File: src/rtl/truth_table_sweeper.sv
// Sweeps every input vector of an N_IN-input combinational block, captures its
// response into a truth table and compares it against EXPECTED. Optional macro: SWEEP_ABORT_EN.
module truth_table_sweeper #(
  parameter int                      N_IN     = 4,
  parameter int                      SETTLE   = 1,
  parameter logic [(1<<N_IN)-1:0]    EXPECTED = 16'hAC3C
) (
  input  logic                       clk,
  input  logic                       rst,
  input  logic                       start,
  input  logic                       s_in,
  output logic [N_IN-1:0]            vec_out,
  output logic                       busy,
  output logic                       done,
  output logic [(1<<N_IN)-1:0]       table_out,
  output logic                       pass,
  output logic [N_IN:0]              mismatch_cnt
`ifdef SWEEP_ABORT_EN
  ,
  output logic [N_IN-1:0]            first_fail,
  output logic                       aborted
`endif
);

  localparam int NV = 1 << N_IN;
  localparam logic [3:0] SETTLE_C = 4'(SETTLE);

  typedef enum logic [1:0] {
    S_IDLE = 2'd0,
    S_WAIT = 2'd1,
    S_DONE = 2'd2
  } state_e;

  state_e            state_q, state_d;
  logic [N_IN-1:0]   vec_q, vec_d;
  logic [3:0]        cnt_q, cnt_d;
  logic              busy_q, busy_d;
  logic              done_q, done_d;
  logic [NV-1:0]     tbl_q, tbl_d;
  logic              pass_q, pass_d;
  logic [N_IN:0]     mm_q, mm_d;
  logic              mis_s;
  logic              abort_s;
`ifdef SWEEP_ABORT_EN
  logic [N_IN-1:0]   ff_q, ff_d;
  logic              ab_q, ab_d;
`endif

  // State and result registers; reset discards any partial sweep.
  always_ff @(posedge clk or posedge rst) begin
    if (rst) begin
      state_q <= S_IDLE;
      vec_q   <= '0;
      cnt_q   <= 4'd0;
      busy_q  <= 1'b0;
      done_q  <= 1'b0;
      tbl_q   <= '0;
      pass_q  <= 1'b0;
      mm_q    <= '0;
`ifdef SWEEP_ABORT_EN
      ff_q    <= '0;
      ab_q    <= 1'b0;
`endif
    end else begin
      state_q <= state_d;
      vec_q   <= vec_d;
      cnt_q   <= cnt_d;
      busy_q  <= busy_d;
      done_q  <= done_d;
      tbl_q   <= tbl_d;
      pass_q  <= pass_d;
      mm_q    <= mm_d;
`ifdef SWEEP_ABORT_EN
      ff_q    <= ff_d;
      ab_q    <= ab_d;
`endif
    end
  end

  // Next-state and result update logic.
  always_comb begin
    state_d = state_q;
    vec_d   = vec_q;
    cnt_d   = cnt_q;
    busy_d  = busy_q;
    done_d  = 1'b0;
    tbl_d   = tbl_q;
    pass_d  = pass_q;
    mm_d    = mm_q;
`ifdef SWEEP_ABORT_EN
    ff_d    = ff_q;
    ab_d    = ab_q;
`endif
    mis_s   = (s_in != EXPECTED[vec_q]);
`ifdef SWEEP_ABORT_EN
    abort_s = mis_s;
`else
    abort_s = 1'b0;
`endif

    case (state_q)
      S_IDLE: begin
        if (start) begin
          state_d = S_WAIT;
          vec_d   = '0;
          cnt_d   = SETTLE_C;
          tbl_d   = '0;
          mm_d    = '0;
          pass_d  = 1'b0;
          busy_d  = 1'b1;
`ifdef SWEEP_ABORT_EN
          ff_d    = '0;
          ab_d    = 1'b0;
`endif
        end else begin
          state_d = S_IDLE;
        end
      end
      S_WAIT: begin
        if (cnt_q != 4'd0) begin
          cnt_d = cnt_q - 4'd1;
        end else begin
          tbl_d[vec_q] = s_in;
          if (mis_s) begin
            mm_d = mm_q + (N_IN+1)'(1);
          end else begin
            mm_d = mm_q;
          end
          // done is registered on the final sample edge so it is high exactly during DONE.
          if (abort_s) begin
            state_d = S_DONE;
            busy_d  = 1'b0;
            done_d  = 1'b1;
            pass_d  = 1'b0;
`ifdef SWEEP_ABORT_EN
            ff_d    = vec_q;
            ab_d    = 1'b1;
`endif
          end else if (&vec_q) begin
            state_d = S_DONE;
            busy_d  = 1'b0;
            done_d  = 1'b1;
            pass_d  = (mm_d == '0);
          end else begin
            vec_d = vec_q + N_IN'(1);
            cnt_d = SETTLE_C;
          end
        end
      end
      S_DONE: begin
        state_d = S_IDLE;
      end
      default: begin
        state_d = S_IDLE;
        busy_d  = 1'b0;
      end
    endcase
  end

  assign vec_out      = vec_q;
  assign busy         = busy_q;
  assign done         = done_q;
  assign table_out    = tbl_q;
  assign pass         = pass_q;
  assign mismatch_cnt = mm_q;
`ifdef SWEEP_ABORT_EN
  assign first_fail   = ff_q;
  assign aborted      = ab_q;
`endif

endmodule

File: config.mk
export PLATFORM = asap7
export DESIGN_NAME = truth_table_sweeper
export DESIGN_NICKNAME = d
export VERILOG_FILES = /design/src/rtl/truth_table_sweeper.sv
export SDC_FILE = /design/constraint.sdc
export NUM_CORES = 1
export LEC_CHECK = 0
export BUFFER_PORTS_ARGS = -buffer_cell BUFx2_ASAP7_75t_R
export CAP_MARGIN = 20
export CORE_MARGIN = 0.5
export CORE_UTILIZATION = 50
export CORNER = TC
export CTS_BUF_LIST = BUFx8_ASAP7_75t_R
export CTS_CLUSTER_SIZE = 10
export DETAILED_ROUTE_END_ITERATION = 10
export GPL_TIMING_DRIVEN = 1
export PLACE_DENSITY = 0.82
export SYNTH_ARGS = -nofsm -noshare
export SYNTH_HDL_FRONTEND = slang
export SYNTH_SLANG_ARGS = --single-unit
File: constraint.sdc
# times in ps, capacitances in fF
create_clock -name clk -period 480 [get_ports clk]
set_clock_uncertainty 20 [all_clocks]
set_input_delay 24 -clock clk [delete_from_list [all_inputs] [get_ports clk]]
set_output_delay 24 -clock clk [all_outputs]
set_load 1 [all_outputs]
# After elaboration in Yosys (flattened, before gate mapping)

Memory sizes are Yosys's and may differ from the RTL's.
Cells that the tools add are included.

Memory bits (read-only): 16
Input port bits: 4
Logic and storage cells: 71
Memories: 1
Register bits: 34
Output and inout port bits: 28

Reduce and logical (&&, ||, !) cells: 12
Eq/ne operators: 8
Add/sub/neg operators: 3
Multiplexer cells: 36
Magnitude comparators: 2
Bitwise gates (word level): 1

Memory list:

| memory           | depth | width | rd ports | clocked after Yosys merged registers in | wr ports | line | source |
|---|---|---|---|---|---|---|---|
| (name not given) | 16    | 1     | 1        | 0                                       | 0        | 94   | `mis_s = (s_in != EXPECTED[vec_q]);` |

Operators by type and width:

| cell                  | count |
|---|---|
| $mux W16              | 2 |
| $pmux W16 S2          | 1 |
| $mux W5               | 5 |
| $mux W4               | 6 |
| $bwmux W16            | 1 |
| $pmux W4 S2           | 2 |
| $reduce_and A4 Y1     | 4 |
| $mux W1               | 12 |
| $pmux W5 S2           | 1 |
| $ne A2 B2 Y1 const B  | 4 |
| $reduce_and A3 Y1     | 2 |
| $add A5 B1 Y5 const B | 1 |
| $logic_not A5 Y1      | 1 |
| $lt A4 B5 Y1 const B  | 1 |
| $add A4 B1 Y4 const B | 1 |
| $demux W1 S4          | 1 |
| $ge A4 B1 Y1 const B  | 1 |
| $mux W2               | 2 |
| $pmux W2 S2           | 1 |
| $reduce_bool A4 Y1    | 1 |
| $sub A4 B1 Y4 const B | 1 |
| $ne A3 B3 Y1 const B  | 1 |
| $pmux W1 S3           | 1 |
| $eq A2 B1 Y1 const B  | 1 |
| other kinds (8)       | 8 |

# Longest topological paths before layout

Gate-level depths: netlist of run 1.

Word-level depth: 10
Gate-level depth with buffers: 8
Gate-level depth less buffers: 6

# Worst setup path after synthesis of run 1

OpenSTA, ideal clock, no wires.

Kind: register to register
Start: register vec_q[3] (netlist: vec_out[3])
End: register mm_q[4] (netlist: mismatch_cnt[4])
Arrival: 269.3 ps
Cell stages (with the launch flop): 8
Setup time: 22.6 ps
Path slack: 168.1 ps
Cell sequence: DFFASRHQNx1 BUFx6f NOR2x1 OA31x2 XNOR2x1 OR4x1 OR4x1 NAND2x1

Cells in the longest elaborated chain, start to end: 8

RTL lines:

| element                       | line | source |
|---|---|---|
| start: declaration            | 35   | `logic [N_IN-1:0] vec_q, vec_d;` |
| start signal: assignment      | 66   | `vec_q <= vec_d;` |
| $mem_v2 Z16 W1                | --   |  |
| $mux W1 (implied by the code) | 94   |  |
| $ne A1 B1 Y1                  | 94   |  |
| $mux W5                       | 124  | `if (mis_s) begin` |
| $mux W5                       | 120  | `if (cnt_q != 4'd0) begin` |
| $mux W5                       | 101  | `case (state_q)` |
| $mux W5                       | 120  |  |
| $pmux W5 S2                   | 101  |  |
| end signal: assignment        | 72   | `mm_q <= mm_d;` |
| end: declaration              | 41   | `logic [N_IN:0] mm_q, mm_d;` |

Every way passes these cells. The select of a mux whose other input is x is not followed.
A chain may end at the register's enable or synchronous reset.

# Worst setup path in the final report of run 1

Same ends and word-level chain as after synthesis.

==> results of run 1 <==
-- worst min-delay path: cells and delay by family --
family	cells	cell delay (ps)
buf+inv	4	85
-- layer usage --
metal | global-route usage [%] | share of wire, %
M7 | 0 | 0
M6 | 0 | 0
M5 | 2.85 | 2.4
M4 | 2.55 | 10
M3 | 18.2 | 50
M2 | 22.4 | 37
-- sequential cells by signal (all words and copies together) (netlist names) --
signal	count
busy	1
cnt_q	4
done	1
mismatch_cnt	5
pass	1
state_q	2
table_out	16
vec_out	4
-- cells in the mapped netlist (3+ instances only) --
master	n
OAI21x1	16
AO21x1	33
DFFASRHQNx1	34
AND3x1	6
OR4x1	7
OA21x2	9
INVx1	31
OR2x2	3
AOI21x1	5
BUFx2	9
AO32x1	5
NAND2x1	14
AND2x2	10
NOR2x1	14
OR3x1	5
-- where the power goes --
group          switching [mW]  internal [mW]  total (mW)
Sequential             0.0393          0.113       0.152
Combinational           0.139          0.116       0.255
Clock                  0.0286         0.0432      0.0718
-- stage by stage --
stage                     area [um2]  hold WS [ps]
after detailed placement        32.8          39.5
after global routing            34.0          10.7
after global placement          32.8          38.1
after CTS                       34.0          11.5
after floorplan                 29.9          35.6
final                           34.0          8.38
-- cell usage in the layout (no fill, tap or decap) --
cell type / synthesis / layout
AND2x2: 10 / 10
AND2x4: 1 / 1
AND3x1: 6 / 6
AND4x1: 1 / 1
AO21x1: 33 / 33
AO32x1: 5 / 5
AOI21x1: 5 / 5
BUFx2: 9 / 32
BUFx3: 1 / 1
BUFx8: 0 / 6
DFFASRHQNx1: 34 / 34
INVx1: 31 / 31
INVx3: 0 / 1
NAND2x1: 14 / 14
NOR2x1: 14 / 14
OA211x2: 1 / 1
OA21x2: 9 / 9
OA31x2: 1 / 1
OAI21x1: 16 / 16
OAI22x1: 1 / 1
OR2x2: 3 / 3
OR3x1: 5 / 5
OR4x1: 7 / 7
TIEHIx1: 1 / 34
XNOR2x1: 1 / 1
XNOR2x2: 1 / 1
-- worst paths after layout --
kind                       cells past startpoint              end
max reg2reg                                    6  mismatch_cnt[4]
max                                            6  mismatch_cnt[4]
max in group asynchronous                      4     table_out[7]
min reg2reg                                    1     table_out[7]
min in group clk                               3             busy
min                                            4             busy
-- layout make-up --
cell class	count	area, um2
clock buffer	6	1.05
clock inverter	1	0.0729
fill	305	20.7
inverter	31	1.36
multi-input combinational	134	13.2
sequential	34	12.9
tap	54	1.57
tie	34	1.49
timing repair buffer	33	2.42
-- what timing repair did --
item | CTS | global route
gates resized for setup | 0 | 0
hold buffers | 1 | 0
hold endpoints to repair | 34 | 0
-- cells by family (layout without fill, tap and decap cells) --
group | Yosys count | count (layout) | share of synthesized area [%]
AOI/OAI and AO/OA | 71 | 71 | 25.7
and+or+nand+nor | 61 | 61 | 19.3
buffers and inverters | 43 | 71 | 8.39
DFF | 34 | 34 | 45.2
xor gates and xnor gates | 2 | 2 | 1.18
other | 1 | 34 | 0.154
==> flow_metrics.env, run 1 <==
export IMPL_status="complete, no violations"
export IMPL_place_congestion=0.559
export IMPL_fin_crit_ps=352
export IMPL_worstMarginPinSlew_ps=107
export IMPL_die_w_um=8.55
export IMPL_crit_fanout=11
export IMPL_wl_m4_um=52
export IMPL_finalNetCount=277
export IMPL_drc=0
export IMPL_crit_type="register to register"
export IMPL_startpoint="vec_out[3]"
export IMPL_cts_sinks=34
export IMPL_grt_pass1_wl_um=820
export IMPL_ys_seq_area_share_pct=45.2
export IMPL_grt_setup_unrepaired="false"
export IMPL_syn_inst=212
export IMPL_wl_per_cell_um=1.54
export IMPL_cts_tree="built"
export IMPL_final_cells=327
export IMPL_hold_violations=0
export IMPL_hpwl_um=368
export IMPL_yosys_register_bits=34
export IMPL_r2r_start="vec_out[3]"
export IMPL_drt_initial_drc_count=34
export IMPL_placed_cells=319
export IMPL_die_h_um=8.55
export IMPL_vdd_ir_drop_max_mv=3.89
export IMPL_tns_ps=0
export IMPL_io_pins=32
export IMPL_hold_class="input pin to async pin"
export IMPL_power_density_nw_per_um2=14100
export IMPL_rows=27
export IMPL_h_tree_depth=2
export IMPL_grt_pass1_vias=1830
export IMPL_maxSlewHeadroom_pct=66.5
export IMPL_start_util_pct=52.1
export IMPL_yosysWarnings=1
export IMPL_insertion_delay_ps=46
export IMPL_cpMaxStageDelayCell="DFFASRHQNx1"
export IMPL_synth_main_ff_cell="DFFASRHQNx1"
export IMPL_setup_viol=0
export IMPL_routed_wl_um=502
export IMPL_grt_max_degree=35
export IMPL_min_period_over_period_pct=73.4
export IMPL_crit_family="simple AND/OR/NAND/NOR gates"
export IMPL_synth_top_area_share_pct=45.2
export IMPL_cts_buffers=5
export IMPL_drt_m2_wl_um=185
export IMPL_wl_m3_um=251
export IMPL_numPortBuffers=31
export IMPL_core_um2=54.7
export IMPL_async_reset_ff_share_pct=100
export IMPL_gr_total_overflow=0
export IMPL_power_mw=0.479
export IMPL_crit_buf_inv=0
export IMPL_report_final_slew_viol_count=0
export IMPL_vias=2066
export IMPL_cap_violations=0
export IMPL_drtAntennaViolNets=0
export IMPL_cp_arrival_ps=361
export IMPL_critical_path_startpoint_type="register"
export IMPL_setup_ws_ps=128
export IMPL_grt_usage_pct=9.35
export IMPL_cts_root_buf="BUFx8"
export IMPL_clock_path_buffers=2
export IMPL_critical_path_most_common_cell="OR4x1"
export IMPL_cts_clk_slew_worst_paths_ps=14
export IMPL_place_ws_ps=128
export IMPL_yosysUniqueCellTypes=25
export IMPL_postCtsSetupRepairBufs=0
export IMPL_fmax_mhz=2840
export IMPL_reg2reg_slack_ps=128
export IMPL_dr_pass1_iters=2
export IMPL_syn2layout_area_growth_pct=19.4
export IMPL_avgSynthCellArea_um2=0.134
export IMPL_yosys_top_cells_area="DFFASRHQNx1 (45%), AO21x1 (10%), OAI21x1 (6.6%), INVx1 (4.8%), NAND2x1 (4.3%)"
export IMPL_viasPerCell=6.32
export IMPL_drive_gt1_share_pct=24.2
export IMPL_cp_required_ps=488
export IMPL_path_cells="AND2x4 > OA31x2 > XNOR2x1 > OR4x1 > OR4x1 > NAND2x1"
export IMPL_die_area_um2=73.1
export IMPL_synthesis_area_um2=28.5
export IMPL_max_stage_delay_ps=96
export IMPL_final_util_pct=62.2
export IMPL_cp_end_kind="register"
export IMPL_leakagePower_nw=23.3
export IMPL_diodes=0
export IMPL_synth_top_area_cell="DFFASRHQNx1"
No activity file was read; power rests on OpenSTA's default activity.
==> run 2: changes to the inputs <==
- PLACE_DENSITY: 0.82 -> 0.84
- clock period: 480 -> 320 ps (I/O delays scaled with it)
==> run 2 against run 1 <==
The run now ends with negative hold slack unresolved. Cell count increased by 3.1%. Register-to-register slack got worse by 110 ps. Combinational power increased by 67%. Non-clock buffer count increased by 9. Die area stayed put. Clock power grew 52%. Global-route usage up 0.45 points. Sequential share of layout area down 0.89 points. Total power up 56%. Count of clock-buffer cells in the layout is the same. Critical path type unchanged. Largest power group unchanged.
==> flow_metrics.env, run 2 (synthesized netlist as in run 1, its figures left out) <==
export IMPL_status="finished, violations left"
export IMPL_violations="negative hold slack"
export IMPL_die_area_um2=73.1
export IMPL_die_h_um=8.55
export IMPL_cts_sinks=34
export IMPL_dr_pass1_iters=4
export IMPL_maxSlewHeadroom_pct=64.9
export IMPL_cp_end_kind="register"
export IMPL_worstMarginPinSlew_ps=112
export IMPL_vdd_ir_drop_max_mv=5.02
export IMPL_dpl_cell_area_um2=33.6
export IMPL_rows=27
export IMPL_vias=2089
export IMPL_largest_reg_flops=16
export IMPL_insertion_delay_ps=47
export IMPL_power_density_nw_per_um2=21400
export IMPL_grt_pass1_vias=1906
export IMPL_setup_viol=0
export IMPL_die_w_um=8.55
export IMPL_drc=0
export IMPL_grt_pass1_wl_um=858
export IMPL_max_stage_delay_ps=70
export IMPL_numPortBuffers=31
export IMPL_h_tree_depth=2
export IMPL_report_final_slew_viol_count=0
export IMPL_final_util_pct=63.7
export IMPL_tns_ps=0
export IMPL_start_util_pct=52.1
export IMPL_wl_per_cell_um=1.54
export IMPL_crit_family="simple AND/OR/NAND/NOR gates"
export IMPL_syn2layout_area_growth_pct=22.3
export IMPL_grt_max_degree=35
export IMPL_cts_clk_slew_worst_paths_ps=14
export IMPL_cp_arrival_ps=327
export IMPL_fin_crit_ps=306
export IMPL_fmax_mhz=3270
export IMPL_io_pins=32
export IMPL_path_cells="AND3x1 > AND2x2 > AND2x2 > NOR2x1 > AO21x1 > AO32x1"
export IMPL_critical_path_most_common_cell="AND2x2"
export IMPL_reg2reg_slack_ps=14
export IMPL_postCtsHoldBufs=1
export IMPL_routed_wl_um=520
export IMPL_hold_violations=3
export IMPL_wl_m3_um=253
export IMPL_postCtsSetupRepairBufs=0
export IMPL_final_cell_mix="DFFASRHQNx1 (34), TIEHIx1 (34), AO21x1 (33)"
export IMPL_drt_m2_wl_um=187
export IMPL_cts_tree="built"
export IMPL_grt_setup_unrepaired="false"
export IMPL_crit_buf_inv=0
export IMPL_finalNetCount=286
export IMPL_cap_violations=0
export IMPL_leakagePower_nw=24.5
export IMPL_cts_root_buf="BUFx8"
export IMPL_crit_fanout=7
export IMPL_hpwl_um=392
export IMPL_diodes=0
export IMPL_cpMaxStageDelayCell="DFFASRHQNx1"
export IMPL_wl_m4_um=61
export IMPL_finalInstanceArea_um2=34.8
export IMPL_crit_type="register to register"
export IMPL_drt_initial_drc_count=27
export IMPL_grt_usage_pct=9.81
export IMPL_place_congestion=0.529
export IMPL_min_period_over_period_pct=95.6
export IMPL_gr_total_overflow=0
export IMPL_cts_buffers=5
export IMPL_viasPerCell=6.20
export IMPL_clock_path_buffers=2
export IMPL_drtAntennaViolNets=0
export IMPL_core_um2=54.7
export IMPL_hold_class="input pin to async pin"
export IMPL_ctsResizeCount=0
export IMPL_cp_required_ps=341
export IMPL_critical_path_startpoint_type="register"
export IMPL_holdWs_ps=-1.54
export IMPL_drive_gt1_share_pct=26.5
[run 2: changes by cell type in the layout (fill, tap and decap cells not counted)]
cell | before | now
INVx1 | 31 | 32
INVx2 | 0 | 1
INVx3 | 1 | 0
BUFx3 | 1 | 10
[run 2: layout make-up]
| type | instances | area [um2] |
|---|---|---|
| Sequential cell | 34 | 12.9 |
| Inverter | 31 | 1.36 |
| Tie cell | 34 | 1.49 |
| Clock buffer | 6 | 1.05 |
| Tap cell | 54 | 1.57 |
| Timing Repair Buffer | 42 | 3.21 |
| Multi-Input combinational cell | 134 | 13.2 |
| Clock inverter | 2 | 0.102 |
| Fill cell | 307 | 19.9 |
[run 2: worst min-delay path: cells and delay by family]
| family | cells | cell delay [ps] |
|---|---|---|
| buffers and inverters | 4 | 84 |
[run 2: path summary, 6_finish.rpt]
path,depth (start not counted),to,startpoint
max in group asynchronous,4,table_out[7],rst
setup reg to reg,6,table_out[15],cnt_q[1]
hold reg to reg,1,table_out[7],table_out[7]
setup / recovery,6,table_out[15],cnt_q[1]
min in group clk,4,vec_out[3],start
hold / removal,4,state_q[1],rst
[run 2: metal layers]
layer,GRT usage (%),part of all wire (%),vias up
M1,-,-,807
M2,22.9,36,1117
M3,19.1,49,143
M4,2.85,12,22
M5,3.34,3.3,0
M6,0,0,0
M7,0,0,-
[run 2: per-stage QoR]
stage | cells | hold WS [ps] | total power [mW] | worst slack (ps)
after floorplan | 245 | 34.8 | 0.560 | 8.12
after global placement | 328 | 36.8 | 0.634 | 20.5
final | 337 | -1.54 | 0.746 | 14.2
after CTS | 337 | 2.12 | 0.748 | 15.9
after global routing | 337 | 3.40 | 0.774 | 7.14
after detailed placement | 328 | 37.4 | 0.640 | 17.2
[run 2: where the power goes]
| group | internal, mW | switching (mW) |
|---|---|---|
| logic | 0.194 | 0.234 |
| clock network | 0.0648 | 0.0437 |
| registers | 0.169 | 0.0411 |
| total | 0.428 | 0.318 |
==> run 3: changes to the inputs <==
- CORE_UTILIZATION: 50 -> 53
- PLACE_DENSITY: 0.84 -> 0.88
==> run 3 against run 2 <==
Largest power group unchanged. Total power decreased by 1.7%. Maximum frequency is 1.5% higher. Via count down 1.1%. The run now ends clean. Sequential share of layout area grew 0.22 points. Setup slack improved by 4.5 ps. Die area down 5.0%. First-iteration DRC count down 3.7%. Core utilization increased by 1.5 points. Critical endpoint is now pass. Critical path type unchanged. Critical path depth up 1. Global-route usage increased by 0.37 points.
==> flow_metrics.env, run 3 (synthesized netlist as in run 1, its figures left out) <==
export IMPL_status="complete, no violations"
export IMPL_postCtsSetupRepairBufs=0
export IMPL_dr_pass1_iters=4
export IMPL_wl_m4_um=53
export IMPL_cts_buffers=5
export IMPL_report_final_slew_viol_count=0
export IMPL_finalNetCount=285
export IMPL_fmax_mhz=3320
export IMPL_cts_sinks=34
export IMPL_drt_initial_drc_count=26
export IMPL_setup_viol=0
export IMPL_hold_class="input pin to async pin"
export IMPL_reg2reg_slack_ps=19
export IMPL_grt_usage_pct=10.2
export IMPL_drc=0
export IMPL_min_period_over_period_pct=94.2
export IMPL_drt_m2_wl_um=186
export IMPL_critical_path_startpoint_type="register"
export IMPL_cap_violations=0
export IMPL_hpwl_um=391
export IMPL_grt_max_degree=35
export IMPL_numPortBuffers=31
export IMPL_h_tree_depth=2
export IMPL_maxSlewHeadroom_pct=65.7
export IMPL_routed_wl_um=523
export IMPL_r2r_start="vec_out[3]"
export IMPL_die_w_um=8.33
export IMPL_crit_fanout=9
export IMPL_die_h_um=8.33
export IMPL_power_density_nw_per_um2=21200
export IMPL_cp_arrival_ps=323
export IMPL_hold_violations=0
export IMPL_wl_per_cell_um=1.56
export IMPL_cts_tree="built"
export IMPL_ctsResizeCount=0
export IMPL_diodes=0
export IMPL_use_m2_pct=23.4
export IMPL_postCtsHoldBufs=1
export IMPL_largest_reg_flops=16
export IMPL_startpoint="vec_out[3]"
export IMPL_drive_gt1_share_pct=25.9
export IMPL_clock_path_buffers=2
export IMPL_worstMarginPinSlew_ps=110
export IMPL_cts_clk_slew_worst_paths_ps=14
export IMPL_insertion_delay_ps=47
export IMPL_tns_ps=0
export IMPL_endpoint="pass"
export IMPL_crit_type="register to register"
export IMPL_r2r_end="pass"
export IMPL_vias=2066
export IMPL_reg2reg_depth=7
export IMPL_grt_use_m3_pct=21.0
export IMPL_grt_setup_unrepaired="false"
export IMPL_grt_util_m4_pct=2.91
export IMPL_busiest_layer="M2"
export IMPL_cp_end_kind="register"
export IMPL_cts_root_buf="BUFx8"
export IMPL_start_util_pct=53.6
export IMPL_die_area_um2=69.4
export IMPL_core_um2=53.1
export IMPL_drtAntennaViolNets=0
export IMPL_viasPerCell=6.15
export IMPL_vdd_ir_drop_max_mv=4.76
export IMPL_power_mw=0.733
export IMPL_syn2layout_area_growth_pct=21.5
export IMPL_io_pins=32
export IMPL_cp_required_ps=341
export IMPL_grt_pass1_vias=1908
export IMPL_grt_pass1_wl_um=869
export IMPL_gr_total_overflow=0
export IMPL_final_cell_mix="DFFASRHQNx1 (34), TIEHIx1 (34), INVx1 (33), AO21x1 (33), BUFx2 (32)"
export IMPL_wl_m3_um=272
export IMPL_fin_crit_ps=301
export IMPL_rows=27
export IMPL_nFillCells=284
export IMPL_leakagePower_nw=24.2
export IMPL_place_congestion=0.499
==> run 3: worst min-delay path by stage <==
stage | startpoint | endpoint
after floorplan | s_in | table_out[12]
after global placement | rst | cnt_q[0]
after detailed placement | rst | cnt_q[0]
after CTS | rst | cnt_q[0]
after global routing | rst | pass
final | rst | cnt_q[0]
==> run 3: cell type report <==
cell class                      count  area, um2  share of cell area [%]
Multi-Input combinational cell    134       13.2                    38.0
Tap cell                           54       1.57                    4.55
Tie cell                           34       1.49                    4.29
Timing Repair Buffer               41       3.12                    9.01
Inverter                           31       1.36                    3.92
Sequential cell                    34       12.9                    37.2
Clock buffer                        5      0.875                    2.53
Clock inverter                      3      0.160                   0.463
==> run 3: critical path, cell delays in order (launching register included) <==
cell         delay, ps
DFFASRHQNx1         75
AND2x4              31
OA31x2              25
XNOR2x1             23
BUFx3               28
OR3x1               39
AO21x1              25
AO32x1              28
==> run 3: metal layers <==
metal,part of all wire (%),up-vias
M6,0,0
M4,10,18
M5,2.1,0
M1,-,804
M3,52,127
M2,36,1117
M7,0,-
==> run 3: power breakdown <==
group	switching, mW	leakage [nW]	internal [mW]
Sequential	0.0431	5.34	0.169
Clock	0.0443	1.32	0.0554
Combinational	0.230	17.5	0.191
Total	0.317	24.2	0.416
==> run 3: per-stage QoR <==
step | setup WS, ps | hold WS (ps) | utilization [%] | area [um2] | instances
floorplan | 8.12 | 34.8 | - | 29.9 | 245
finish | 18.7 | 2.02 | 65.2 | 34.6 | 336
CTS | 19.3 | 3.50 | 65.2 | 34.6 | 336
detailed placement | 20.1 | 38.2 | 63.1 | 33.5 | 327
global placement | 23.3 | 37.3 | 63.1 | 33.5 | 327
global route | 10.5 | 3.09 | 65.2 | 34.6 | 336
